[src/rtl/ahb_pkg.sv]
// Shared AHB definitions: transfer encodings, arbiter state enum and index-width helper.
// Pure declarations; no latency or flow-control behaviour of its own.
package ahb_pkg;

  localparam logic [1:0] HTRANS_IDLE   = 2'b00;
  localparam logic [1:0] HTRANS_BUSY   = 2'b01;
  localparam logic [1:0] HTRANS_NONSEQ = 2'b10;
  localparam logic [1:0] HTRANS_SEQ    = 2'b11;

  typedef enum logic [1:0] {
    ARB_PARK = 2'd0,
    ARB_OWN  = 2'd1,
    ARB_LOCK = 2'd2
  } arb_state_t;

  function automatic int HMASTER_W(input int n);
    return (n <= 2) ? 1 : $clog2(n);
  endfunction

endpackage

[src/rtl/ahb_arbiter_if.sv]
// Arbitration signal bundle between bus masters and the arbiter.
// master = requester side, slave = arbiter side.
interface ahb_arbiter_if
  import ahb_pkg::*;
#(
  parameter int NUM_MASTERS = 4
) ();

  localparam int MW = HMASTER_W(NUM_MASTERS);

  logic [NUM_MASTERS-1:0] Hbusreq;
  logic [NUM_MASTERS-1:0] Hlock;
  logic [1:0]             Htrans;
  logic                   Hready;
  logic [NUM_MASTERS-1:0] Hgrant;
  logic [MW-1:0]          Hmaster;
  logic                   Hmastlock;

  modport master (
    output Hbusreq, Hlock, Htrans, Hready,
    input  Hgrant, Hmaster, Hmastlock
  );

  modport slave (
    input  Hbusreq, Hlock, Htrans, Hready,
    output Hgrant, Hmaster, Hmastlock
  );

endinterface

[src/rtl/ahb_rr_pick.sv]
// Rotate-priority encoder: first requester at or after i_start, wrapping; purely combinational.
// No storage, no backpressure.
module ahb_rr_pick
  import ahb_pkg::*;
#(
  parameter  int NUM_MASTERS = 4,
  localparam int IW          = HMASTER_W(NUM_MASTERS)
) (
  input  logic [NUM_MASTERS-1:0] i_req,
  input  logic [IW-1:0]          i_start,
  output logic [IW-1:0]          o_idx,
  output logic                   o_any
);

  logic [NUM_MASTERS-1:0] w_rot;
  logic [IW-1:0]          w_off;
  logic [IW:0]            w_sum;

  // Doubling the vector turns the wrap-around search into a plain right shift.
  assign w_rot = NUM_MASTERS'({i_req, i_req} >> i_start);

  always_comb begin
    w_off = '0;
    for (int k = NUM_MASTERS - 1; k >= 0; k--) begin
      if (w_rot[k[IW-1:0]]) w_off = k[IW-1:0];
    end
  end

  assign w_sum = {1'b0, i_start} + {1'b0, w_off};
  assign o_idx = (w_sum >= (IW+1)'(NUM_MASTERS)) ? IW'(w_sum - (IW+1)'(NUM_MASTERS))
                                                 : w_sum[IW-1:0];
  assign o_any = |i_req;

endmodule

[src/rtl/ahb_arbiter.sv]
// Round-robin AHB arbiter with lock, tenure cap and parking; grant 1 Hready edge after request.
// Hready=0 or a BUSY/SEQ beat freezes the grant; Hready=0 freezes all state.
module ahb_arbiter
  import ahb_pkg::*;
#(
  parameter int NUM_MASTERS    = 4,
  parameter int DEFAULT_MASTER = 0,
  parameter int MAX_HOLD       = 16
) (
  input  logic         Hclk,
  input  logic         Hresetn,
  ahb_arbiter_if.slave bus
);

  localparam int                     IW        = HMASTER_W(NUM_MASTERS);
  localparam int                     HW        = (MAX_HOLD < 1) ? 1 : $clog2(MAX_HOLD + 1);
  localparam logic [IW-1:0]          DEF_IDX   = IW'(DEFAULT_MASTER);
  localparam logic [NUM_MASTERS-1:0] DEF_GRANT = NUM_MASTERS'(1) << DEFAULT_MASTER;

  arb_state_t             r_state, w_state_nxt;
  logic [IW-1:0]          r_owner, w_owner_nxt;
  logic [HW-1:0]          r_hold, w_hold_nxt;
  logic [NUM_MASTERS-1:0] r_grant, w_grant_nxt;
  logic [IW-1:0]          r_hmaster, w_hmaster_nxt;
  logic                   r_mastlock, w_mastlock_nxt;

  logic          w_owner_req, w_owner_lock, w_others, w_defer, w_keep, w_any;
  logic [IW-1:0] w_start, w_win;

  assign w_owner_req  = bus.Hbusreq[r_owner];
  assign w_owner_lock = w_owner_req & bus.Hlock[r_owner];
  assign w_others     = |(bus.Hbusreq & ~r_grant);
  assign w_defer      = (bus.Htrans == HTRANS_BUSY) || (bus.Htrans == HTRANS_SEQ);
  assign w_keep       = w_owner_req && (w_owner_lock || (MAX_HOLD == 0) ||
                                        (int'(r_hold) + 1 < MAX_HOLD) || !w_others);
  assign w_start      = (r_owner == IW'(NUM_MASTERS - 1)) ? '0 : r_owner + 1'b1;

  ahb_rr_pick #(.NUM_MASTERS(NUM_MASTERS)) u_pick (
    .i_req   (bus.Hbusreq),
    .i_start (w_start),
    .o_idx   (w_win),
    .o_any   (w_any)
  );

  always_ff @(posedge Hclk or negedge Hresetn) begin
    if (!Hresetn) begin
      r_state    <= ARB_PARK;
      r_owner    <= DEF_IDX;
      r_hold     <= '0;
      r_grant    <= DEF_GRANT;
      r_hmaster  <= DEF_IDX;
      r_mastlock <= 1'b0;
    end else begin
      r_state    <= w_state_nxt;
      r_owner    <= w_owner_nxt;
      r_hold     <= w_hold_nxt;
      r_grant    <= w_grant_nxt;
      r_hmaster  <= w_hmaster_nxt;
      r_mastlock <= w_mastlock_nxt;
    end
  end

  always_comb begin
    w_state_nxt = r_state;
    w_owner_nxt = r_owner;
    w_hold_nxt  = r_hold;
    if (bus.Hready && !w_defer) begin
      if (w_keep) begin
        w_state_nxt = w_owner_lock ? ARB_LOCK : ARB_OWN;
        // Tenure only accumulates across consecutive unlocked edges of the same owner.
        if (r_state == ARB_OWN && !w_owner_lock) begin
          if (int'(r_hold) < MAX_HOLD) w_hold_nxt = r_hold + 1'b1;
        end else begin
          w_hold_nxt = '0;
        end
      end else if (w_any) begin
        w_owner_nxt = w_win;
        w_state_nxt = bus.Hlock[w_win] ? ARB_LOCK : ARB_OWN;
        w_hold_nxt  = '0;
      end else begin
        w_owner_nxt = DEF_IDX;
        w_state_nxt = ARB_PARK;
        w_hold_nxt  = '0;
      end
    end
  end

  always_comb begin
    w_grant_nxt              = '0;
    w_grant_nxt[w_owner_nxt] = 1'b1;
    w_hmaster_nxt            = r_hmaster;
    w_mastlock_nxt           = r_mastlock;
    if (bus.Hready) begin
      w_hmaster_nxt  = r_owner;
      w_mastlock_nxt = w_owner_lock;
    end
  end

  assign bus.Hgrant    = r_grant;
  assign bus.Hmaster   = r_hmaster;
  assign bus.Hmastlock = r_mastlock;

endmodule

[src/flat_wrapper.sv]
// flat-port wrapper written by rule: the top's interface ports become plain ports
module ahb_arbiter_flat import ahb_pkg::*;
#(
  parameter int NUM_MASTERS    = 4,
  parameter int DEFAULT_MASTER = 0,
  parameter int MAX_HOLD       = 16
)
  (Hclk, Hresetn, bus_Hbusreq, bus_Hlock, bus_Htrans, bus_Hready, bus_Hgrant, bus_Hmaster, bus_Hmastlock);
  ahb_arbiter_if #(.NUM_MASTERS(NUM_MASTERS)) bus_i ();
  input  logic Hclk;
  input  logic Hresetn;
  input wire logic [$bits(bus_i.Hbusreq)-1:0] bus_Hbusreq;
  input wire logic [$bits(bus_i.Hlock)-1:0] bus_Hlock;
  input wire logic [$bits(bus_i.Htrans)-1:0] bus_Htrans;
  input wire logic [$bits(bus_i.Hready)-1:0] bus_Hready;
  output wire logic [$bits(bus_i.Hgrant)-1:0] bus_Hgrant;
  output wire logic [$bits(bus_i.Hmaster)-1:0] bus_Hmaster;
  output wire logic [$bits(bus_i.Hmastlock)-1:0] bus_Hmastlock;
  assign bus_i.Hbusreq = bus_Hbusreq;
  assign bus_i.Hlock = bus_Hlock;
  assign bus_i.Htrans = bus_Htrans;
  assign bus_i.Hready = bus_Hready;
  assign bus_Hgrant = bus_i.Hgrant;
  assign bus_Hmaster = bus_i.Hmaster;
  assign bus_Hmastlock = bus_i.Hmastlock;
  ahb_arbiter #(.NUM_MASTERS(NUM_MASTERS), .DEFAULT_MASTER(DEFAULT_MASTER), .MAX_HOLD(MAX_HOLD)) u_core (.Hclk(Hclk), .Hresetn(Hresetn), .bus(bus_i));
endmodule
[config.mk]
export PLATFORM = ihp-sg13g2
export DESIGN_NAME = ahb_arbiter_flat
export DESIGN_NICKNAME = d
export VERILOG_FILES = /design/src/rtl/ahb_pkg.sv /design/src/rtl/ahb_arbiter_if.sv /design/src/rtl/ahb_rr_pick.sv /design/src/rtl/ahb_arbiter.sv /design/src/flat_wrapper.sv
export SDC_FILE = /design/constraint.sdc
export NUM_CORES = 1
export LEC_CHECK = 0
export BUFFER_PORTS_ARGS = -buffer_cell sg13g2_buf_2
export CAP_MARGIN = 20
export CORE_MARGIN = 25
export CORE_UTILIZATION = 55
export CTS_CLUSTER_SIZE = 5
export DETAILED_ROUTE_END_ITERATION = 10
export GPL_ROUTABILITY_DRIVEN = 0
export GPL_TIMING_DRIVEN = 1
export PLACE_DENSITY = 0.78
export SYNTH_ARGS = -nofsm -noshare
export SYNTH_HDL_FRONTEND = slang
export SYNTH_SLANG_ARGS = --single-unit
[constraint.sdc]
create_clock -name Hclk -period 3.9 [get_ports Hclk]
set_input_delay 0.975 -clock Hclk [delete_from_list [all_inputs] [get_ports Hclk]]
set_output_delay 0.975 -clock Hclk [all_outputs]
set_load 0.05 [all_outputs]
==> flow_summary.json, run 1 <==
{
  "status": "finished, final reports clean",
  "stdcell_area_um2": 2280,
  "ios": 20,
  "synth_warnings": 1,
  "holdPathStages": 2,
  "wl_per_cell_um": 24.5,
  "yosysUniqueCellTypes": 31,
  "hp-class": "reg2reg",
  "ys_seq_elements": 16,
  "regArea_um2": 784,
  "postRouteAntennaNets": 0,
  "synth_area_leaders": "dfrbpq_1, a21o_1, o21ai_1",
  "required_ns": 3.96,
  "power_density_nw_per_um2": 298,
  "grt_use_total_pct": 4.72,
  "cts_tree": "done",
  "worst_setup_path_end_kind": "flip-flop",
  "clk_pin_slew_ns": 0.04,
  "reg2reg_setup_slack_ns": 2.21,
  "num_tap_cells": 0,
  "synth_common_cells": "dfrbpq_1, o21ai_1, nand2_1, a21o_1, a21oi_1",
  "metal2Wirelength_mm": 2.18,
  "synth_area_um2": 2160,
  "vias_per_cell": 6.52,
  "fillers": 212,
  "final.period_utilization_pct": 56.5,
  "leakage_uw": 0.100,
  "wl_metal3_mm": 1.82,
  "cp_max_fo": 7,
  "portBuffers": 18,
  "fin_skew_ns": 0.00716,
  "drive_above_1_share_pct": 17.5,
  "r2r-start": "u_core.r_owner[1]",
  "fin_util_pct": 60.9,
  "cts_resized": 0,
  "ir_worst_vdd_v": 0.00247,
  "syn_inst": 142,
  "timing.rr.end": "u_core.r_hold[0]",
  "setup_violations": 0,
  "top_layer": "Metal4",
  "die_width_um": 113,
  "grt_max_degree": 9,
  "vias": 1082,
  "cts_root_buf": "buf_2",
  "path_class": "in2reg",
  "drc": 0,
  "dr_wl_metal4_um": 73,
  "cts_made_buffers": 5,
  "postCtsSetupRepairBufs": 0,
  "fanout_violations": 0,
  "slew_violations": 0,
  "cp-start-kind": "input pin",
  "dp_hpwl_mm": 3.33,
  "yosysSeqAreaShare_pct": 36.3,
  "min_from": "u_core.bus.Hmastlock",
  "reg2regPathDepth": 7,
  "grt_pass1_vias": 1088,
  "synthDominantCellAreaShare_pct": 36.3,
  "rows": 16,
  "drt_iter0_drc": 97,
  "tns_ns": 0,
  "multiInputGateArea_um2": 1170,
  "ctsLongestPathBuffers": 2,
  "cts.sinks": 16,
  "hold_viol_final": 0,
  "num_antenna_cells": 0,
  "critPathLaunch": "bus_Hbusreq[0]",
  "die_y_um": 113,
  "area_delta_synth_final_pct": 5.46,
  "max-slew-margin-rel_pct": 87.5,
  "max_freq_mhz": 454,
  "min_to": "u_core.bus.Hmastlock",
  "core_um2": 3740,
  "syn_area_per_cell_um2": 15.2,
  "synth_flop_cell": "dfrbpq_1",
  "fp.dieArea_um2": 12700,
  "maxCapViolCount": 0,
  "insertion_delay_ns": 0.18,
  "grt_pass1_wl_mm": 6.72,
  "cp.arrival_ns": 2.27,
  "overflow": 0,
  "synth_top_area_cell": "dfrbpq_1",
  "rsz0062_at_grt": "no",
  "start_util_pct": 57.7,
  "postPlaceCellArea_um2": 2230,
  "nNetsFinal": 181,
  "drt_first_pass_iters": 4,
  "ctsHoldBuffers": 0,
  "period_minus_slack_ns": 2.20,
  "antenna_found_initial": 0,
  "tightestPinTransition_ns": 0.314,
  "cts_max_level": 2,
  "syn_nets": 155,
  "routed_wl_mm": 4.07
}
## flip-flops by register name (all words and copies together) (netlist names)
name,count
u_core.bus.Hgrant,4
u_core.bus.Hmaster,2
u_core.bus.Hmastlock,1
u_core.r_hold,5
u_core.r_owner,2
u_core.r_state,2
## power by group
group,switching [µW],internal (µW)
Clock,34.1,25.3
Sequential,27.6,295
Combinational,176,121
## placed cells by master (no fill, tap or decap), types with 2 or more instances in the layout
cell and count:
inv_1 9, nand3b_1 5, or3_1 2, nor2_1 2, buf_2 23, nand2b_1 11, mux2_1 4, a21oi_1 12
a21o_1 12, a221oi_1 4, nand2b_2 2, dfrbpq_1 16, o21ai_1 16, or2_1 3, buf_1 9, nand3_1 3
nand2_1 15, nor2b_1 6
## cell type report
cell class / count / share of cell area [%]
inverters: 9 / 2.15
repair buffers: 27 / 10.0
multi-input cells: 109 / 51.4
flip-flops and latches: 16 / 34.4
clock buffers: 5 / 1.99
## worst max-delay path, cell delays in order
cell and delay, ns:
buf_2 0.06, buf_1 0.15, or2_1 0.12, nand3_1 0.12, a221oi_1 0.21, nand3b_1 0.32, o21ai_1 0.17, a21o_1 0.13
## cell families (layout without fill, tap and decap cells)
kind of cell | after synthesis | after routing | synth area share [%]
muxes | 6 | 6 | 6.05
DFF | 16 | 16 | 36.3
buffers and inverters | 17 | 41 | 9.49
and+or+nand+nor | 57 | 57 | 25.5
AOI/OAI and AO/OA | 45 | 45 | 22.0
xor gates and xnor gates | 1 | 1 | 0.672
## per-stage QoR
stage	std cells	setup slack [ns]	power [µW]	hold slack, ns
2_1_floorplan	142	2.00	566	0.277
3_3_place_gp	161	1.57	609	0.283
3_5_place_dp	161	1.52	619	0.295
4_1_cts	166	1.70	678	0.310
5_1_grt	166	1.56	721	0.326
6_report	166	1.70	679	0.307
## worst max-delay path by stage
stage / to / slack, ns / cells after the start
2_1_floorplan: u_core.r_hold[1] / 2.00 / 8
3_3_place_gp: u_core.r_hold[0] / 1.57 / 8
3_5_place_dp: u_core.r_hold[0] / 1.52 / 8
4_1_cts: u_core.r_hold[0] / 1.70 / 8
5_1_grt: u_core.r_hold[0] / 1.56 / 8
6_report: u_core.r_hold[0] / 1.70 / 8
## per-layer routing
| metal | up-vias | global-route usage [%] |
|---|---|---|
| Metal1 | 558 | - |
| Metal5 | - | 0 |
| Metal4 | 0 | 0.0759 |
| Metal3 | 32 | 7.31 |
| Metal2 | 492 | 12.1 |
No activity file was read; power rests on OpenSTA's default activity.
==> run 2, diff against run 1 <==
clock period = 2.2 ns   (was 3.9 ns; I/O delays follow)
==> run 2 against run 1 <==
  * Sequential cell count unchanged
  * Global-route usage decreased by 0.066 points
  * Register-to-register slack got worse by 1.6 ns
  * Combinational power increased by 77%
  * Sequential share of layout area unchanged
  * Setup slack got worse by 1.1 ns
  * Critical path depth unchanged
  * Clock power increased by 77%
  * Hold slack got worse by 0.0023 ns
  * Final area unchanged
  * Via count about the same
  * First-iteration DRC count increased by 3.1%
  * Largest cell class unchanged
==> flow_summary.json, run 2 (same netlist as run 1, synthesis figures left out) <==
{
  "cts.sinks": 16,
  "antenna_found_initial": 0,
  "clk_pin_slew_ns": 0.05,
  "grt_pass1_vias": 1057,
  "max-slew-margin-rel_pct": 87.9,
  "drt_first_pass_iters": 4,
  "final_common_cell": "buf_2",
  "largest_register_ffs": 5,
  "num_antenna_cells": 0,
  "area_delta_synth_final_pct": 5.46,
  "required_ns": 2.26,
  "worst_setup_path_end_kind": "flip-flop",
  "postRouteAntennaNets": 0,
  "wl_metal3_mm": 1.81,
  "setup_violations": 0,
  "power_density_nw_per_um2": 528,
  "hp-class": "reg2reg",
  "status": "finished, final reports clean",
  "num_tap_cells": 0,
  "cp.arrival_ns": 1.71,
  "tightestPinTransition_ns": 0.303,
  "slew_violations": 0,
  "metal2Wirelength_mm": 2.03,
  "final_cell_mix": "buf_2, o21ai_1, dfrbpq_1",
  "cts_max_level": 2,
  "rows": 16,
  "overflow": 0,
  "cp_max_fo": 7,
  "hold_viol_final": 0,
  "nNetsFinal": 181,
  "dp_slack_ns": 0.405,
  "drt_iter0_drc": 100,
  "grt_max_degree": 9,
  "cts_tree": "done",
  "postCtsSetupRepairBufs": 0,
  "routed_wl_mm": 4.03,
  "drive_above_1_share_pct": 17.5,
  "fin_skew_ns": 0.00982,
  "wl_per_cell_um": 24.3,
  "rsz0062_at_grt": "no",
  "max_freq_mhz": 606,
  "cp-start-kind": "input pin",
  "core_um2": 3740,
  "fin_util_pct": 60.9,
  "vias_per_cell": 6.51,
  "final.period_utilization_pct": 75.0,
  "cts_resized": 0,
  "start_util_pct": 57.7,
  "insertion_delay_ns": 0.19,
  "largest-register": "u_core.r_hold",
  "die_width_um": 113,
  "cts_made_buffers": 5,
  "layout_setup_ws_ns": 0.551,
  "period_minus_slack_ns": 1.65,
  "maxCapViolCount": 0,
  "grt_use_total_pct": 4.65,
  "leakage_uw": 0.102,
  "ir_worst_vdd_v": 0.00655,
  "cts_root_buf": "buf_2",
  "grt_pass1_wl_mm": 6.42,
  "die_y_um": 113,
  "portBuffers": 18,
  "fanout_violations": 0,
  "drc": 0,
  "tns_ns": 0,
  "ctsLongestPathBuffers": 2,
  "fp.dieArea_um2": 12700,
  "dr_wl_metal4_um": 170,
  "ios": 20,
  "path_class": "in2reg",
  "ctsHoldBuffers": 0,
  "dp_hpwl_mm": 3.26,
  "vias": 1081
}
==> run 2: cell counts in the layout (fill, tap and decap cells not counted) <==
Identical to the previous run, type by type.
==> run 2: area by class of cell <==
cell class              count  area, µm²
inverters                   9       49.0
flip-flops and latches     16        784
repair buffers             27        229
fillers                   213       1470
clock buffers               5       45.4
multi-input cells         109       1170
==> run 2: report_power, final <==
| group | internal [µW] | switching, µW |
|---|---|---|
| logic | 214 | 312 |
| registers | 524 | 47.6 |
| clock network | 44.8 | 60.1 |
==> run 2: worst paths after layout <==
path	startpoint	slack, ns	endpoint	cells past startpoint
max	bus_Hbusreq[1]	0.55	u_core.bus.Hgrant[1]	8
min	u_core.bus.Hmastlock	0.30	u_core.bus.Hmastlock	2
max reg2reg	u_core.r_owner[1]	0.57	u_core.r_hold[0]	7
min reg2reg	u_core.bus.Hmastlock	0.30	u_core.bus.Hmastlock	2
max in group asynchronous	Hresetn	1.37	u_core.bus.Hmaster[0]	2
min in group asynchronous	Hresetn	0.56	u_core.r_hold[4]	1
==> run 2: layer usage <==
layer / vias to the layer above / part of all wire, % / GRT usage [%]
Metal5: - / 0.52 / 0
Metal4: 2 / 4.2 / 0
Metal2: 476 / 50 / 11.5
Metal1: 559 / - / -
Metal3: 44 / 45 / 7.59
==> run 2: per-stage QoR <==
step / total power [µW] / area [µm²] / hold slack (ns) / std cells
4_1_cts: 1210 / 2280 / 0.306 / 166
2_1_floorplan: 1000 / 2160 / 0.277 / 142
5_1_grt: 1270 / 2280 / 0.331 / 166
3_3_place_gp: 1080 / 2230 / 0.281 / 161
6_report: 1200 / 2280 / 0.305 / 166
3_5_place_dp: 1100 / 2230 / 0.288 / 161
==> run 2: worst max-delay path, stage by stage <==
cell     delay [ns]
buf_2          0.07
buf_1          0.14
nor2_1         0.12
o21ai_1        0.13
nand2_1        0.13
o21ai_1        0.26
nor2b_1        0.18
mux2_1         0.12
==> run 3, diff against run 2 <==
ABC_AREA = 1   (was default)
CORE_AREA = 25 25 88 91   (was default)
CORE_MARGIN = default   (was 25)
CORE_UTILIZATION = default   (was 55)
DIE_AREA = 0 0 113 116   (was default)
PLACE_DENSITY = 0.71   (was 0.78)
clock period = 1.6 ns   (was 2.2 ns; I/O delays follow)
==> run 3 against run 2 <==
  * Power is 65% higher
  * Hold slack better by 0.0015 ns
  * Global-route usage shrank 0.83 points
  * Non-clock buffer count is 7 higher
  * Core utilization is 6.0 points lower
==> flow_summary.json, run 3 <==
{
  "antenna_found_initial": 0,
  "synth_common_cells": "nand2_1, inv_1, dfrbpq_1, nor2_1, a21oi_1",
  "insertion_delay_ns": 0.18,
  "grt_pass1_wl_mm": 5.53,
  "critPathCapture": "u_core.bus.Hgrant[3]",
  "portBuffers": 18,
  "largest_register_ffs": 5,
  "area_delta_synth_final_pct": 16.8,
  "cts_root_buf": "buf_2",
  "finalPower_uw": 1980,
  "hp-class": "reg2reg",
  "vias_per_cell": 5.45,
  "largest-register": "u_core.r_hold",
  "fin_skew_ns": 0.00824,
  "p_seq_share_pct": 40.9,
  "max-slew-margin-rel_pct": 90.3,
  "muxShareOfSynthArea_pct": 0.963,
  "synth_compound_area_share_pct": 11.5,
  "fp.dieArea_um2": 13100,
  "max_freq_mhz": 667,
  "fillers": 252,
  "ctsLongestPathBuffers": 2,
  "reg2reg_setup_slack_ns": 0.10,
  "final.period_utilization_pct": 93.7,
  "post-place-cells": 170,
  "required_ns": 1.66,
  "pwr-share-clk_pct": 7.4,
  "stdcell_count": 181,
  "drt_iter0_drc": 65,
  "yosysUniqueCellTypes": 23,
  "max_stage_delay_ns": 0.25,
  "hold_viol_final": 0,
  "worst_setup_path_end_kind": "flip-flop",
  "cts_tree": "done",
  "num_antenna_cells": 0,
  "postPlaceCellArea_um2": 2070,
  "cts_made_buffers": 5,
  "syn_area_per_cell_um2": 13.2,
  "tightestPinTransition_ns": 0.243,
  "timing.rr.end": "u_core.bus.Hgrant[3]",
  "power_density_nw_per_um2": 901,
  "cp_max_fo": 6,
  "critPathLaunch": "u_core.r_owner[0]",
  "wl_per_cell_um": 19.6,
  "core_um2": 4010,
  "synth_comb_area_leader": "simple AND/OR/NAND/NOR gates",
  "tns_ns": 0,
  "grt_use_total_pct": 3.82,
  "syn_nets": 156,
  "drt_first_pass_iters": 4,
  "dp_slack_ns": -0.0444,
  "synth_warnings": 1,
  "sw_frac_of_total_pct": 39.7,
  "cts_max_level": 2,
  "postRouteAntennaNets": 0,
  "internal_power_uw": 1200,
  "regArea_um2": 787,
  "layout_setup_ws_ns": 0.101,
  "slew_violations": 0,
  "ir_worst_vdd_v": 0.0169,
  "grt_max_degree": 9,
  "yosysMostFrequentCell": "nand2_1",
  "status": "finished, final reports clean",
  "ys_seq_elements": 16,
  "clk_pin_slew_ns": 0.05,
  "die_width_um": 113,
  "r2r-start": "u_core.r_owner[0]",
  "setup_violations": 0,
  "synthDominantCellAreaShare_pct": 41.6,
  "num_tap_cells": 0,
  "drive_above_1_share_pct": 23.8,
  "vias": 987,
  "synthSimpleGateAreaFrac_pct": 32.5,
  "drc": 0,
  "synth_top_area_cell": "dfrbpq_1",
  "leakage_uw": 0.120,
  "stdcell_area_um2": 2200,
  "path_class": "reg2reg",
  "multiInputGateArea_um2": 918,
  "yosysSeqAreaShare_pct": 41.6,
  "maxCapViolCount": 0,
  "fanout_violations": 0,
  "ios": 20,
  "crit_chain": "buf_8 -> nand2_1 -> nand2_2 -> nand2_1 -> nand2_2 -> nand2b_1 -> nand2_2 -> nand3_1 -> inv_2 -> nand2_2 -> nand2_2 -> nand2_2 -> o21ai_1 -> nor2b_2",
  "dp_hpwl_mm": 2.90,
  "routed_wl_mm": 3.55,
  "start_util_pct": 47.0,
  "nNetsFinal": 196,
  "syn_inst": 143,
  "grt_pass1_vias": 998,
  "p_sw_uw": 787,
  "cpMostUsedCell": "nand2_2",
  "synthXorXnorAreaFrac_pct": 3.08,
  "cp-start-kind": "flip-flop",
  "ctsHoldBuffers": 0,
  "reg2regPathDepth": 14,
  "final_common_cell": "nand2_1",
  "cp.arrival_ns": 1.56,
  "die_y_um": 116,
  "slowest_stage": "dfrbpq_2",
  "synth_area_um2": 1880,
  "cts.sinks": 16,
  "synth_flop_cell": "dfrbpq_1",
  "period_minus_slack_ns": 1.50,
  "final_cell_mix": "nand2_1, buf_2, inv_1",
  "rows": 17,
  "p_comb_share_pct": 51.7,
  "overflow": 0,
  "synth_area_leaders": "dfrbpq_1, nand2_1, inv_1"
}
run 3: cell types whose count changed after synthesis, moves of 4 or more:
cell / change
a21o_1: -10
nand2_2: +6
nand3b_1: -5
nand2_1: +21
buf_8: -5
inv_1: +14
o21ai_1: -11
a21oi_1: -4
a221oi_1: -4
nor2_1: +13
nand2b_1: -8
run 3: logic make-up (layout without fill, tap and decap cells):
family | count (synthesis) | after routing
muxes | 1 | 1
DFF | 16 | 16
buffers and inverters | 26 | 64
and+or+nand+nor | 75 | 75
AOI/OAI and AO/OA | 21 | 21
xor gates and xnor gates | 4 | 4
run 3: how the worst min path moves through the flow:
| stage | cells past startpoint | start | slack [ns] | end |
|---|---|---|---|---|
| after floorplan | 2 | u_core.r_hold[1] | 0.28 | u_core.r_hold[1] |
| after global placement | 2 | u_core.bus.Hmaster[1] | 0.29 | u_core.bus.Hmaster[1] |
| after detailed placement | 2 | u_core.r_state[0] | 0.29 | u_core.r_state[0] |
| after CTS | 2 | u_core.r_state[0] | 0.31 | u_core.r_state[0] |
| after global routing | 2 | u_core.r_state[0] | 0.33 | u_core.r_state[0] |
| final | 2 | u_core.bus.Hmaster[0] | 0.31 | u_core.bus.Hmaster[0] |
run 3: power groups by stage:
stage          logic [µW]  clock network, µW  registers (µW)
6_report             1020                148             810
3_5_place_dp          940                  0             813
3_3_place_gp          900                  0             808
5_1_grt              1140                173             823
4_1_cts               943                151             809
2_1_floorplan         680                  0             877
run 3: what timing repair did:
item | in CTS | in global routing
setup buffers | 0 | 6
pin swaps | 0 | 2
gates cloned | 0 | 0
resized for setup | 1 | 7
setup endpoints to repair | 2 | 7
run 3: final cells by class:
cell class	instances	area share, %
multi-input cells	101	41.7
repair buffers	34	13.5
inverters	25	6.85
flip-flops and latches	16	35.8
clock buffers	5	2.06
run 3: stage by stage:
step / utilization [%] / hold WS (ns)
floorplan: - / 0.278
global placement: 51.7 / 0.286
detailed placement: 51.7 / 0.291
CTS: 52.9 / 0.309
global route: 54.8 / 0.333
finish: 54.8 / 0.306
run 3: metal layers:
metal / up-vias / GRT usage (%) / routed length, µm
Metal5: - / 0 / 12
Metal3: 23 / 7.03 / 1730
Metal1: 537 / - / -
Metal2: 423 / 8.33 / 1730
Metal4: 4 / 0 / 76
run 3: worst max-delay path: cells and delay by family, from the launching register on:
family	cells	cell delay, ns
DFF	1	0.25
buffers and inverters	2	0.16
and+or+nand+nor	11	0.86
AOI/OAI and AO/OA	1	0.10
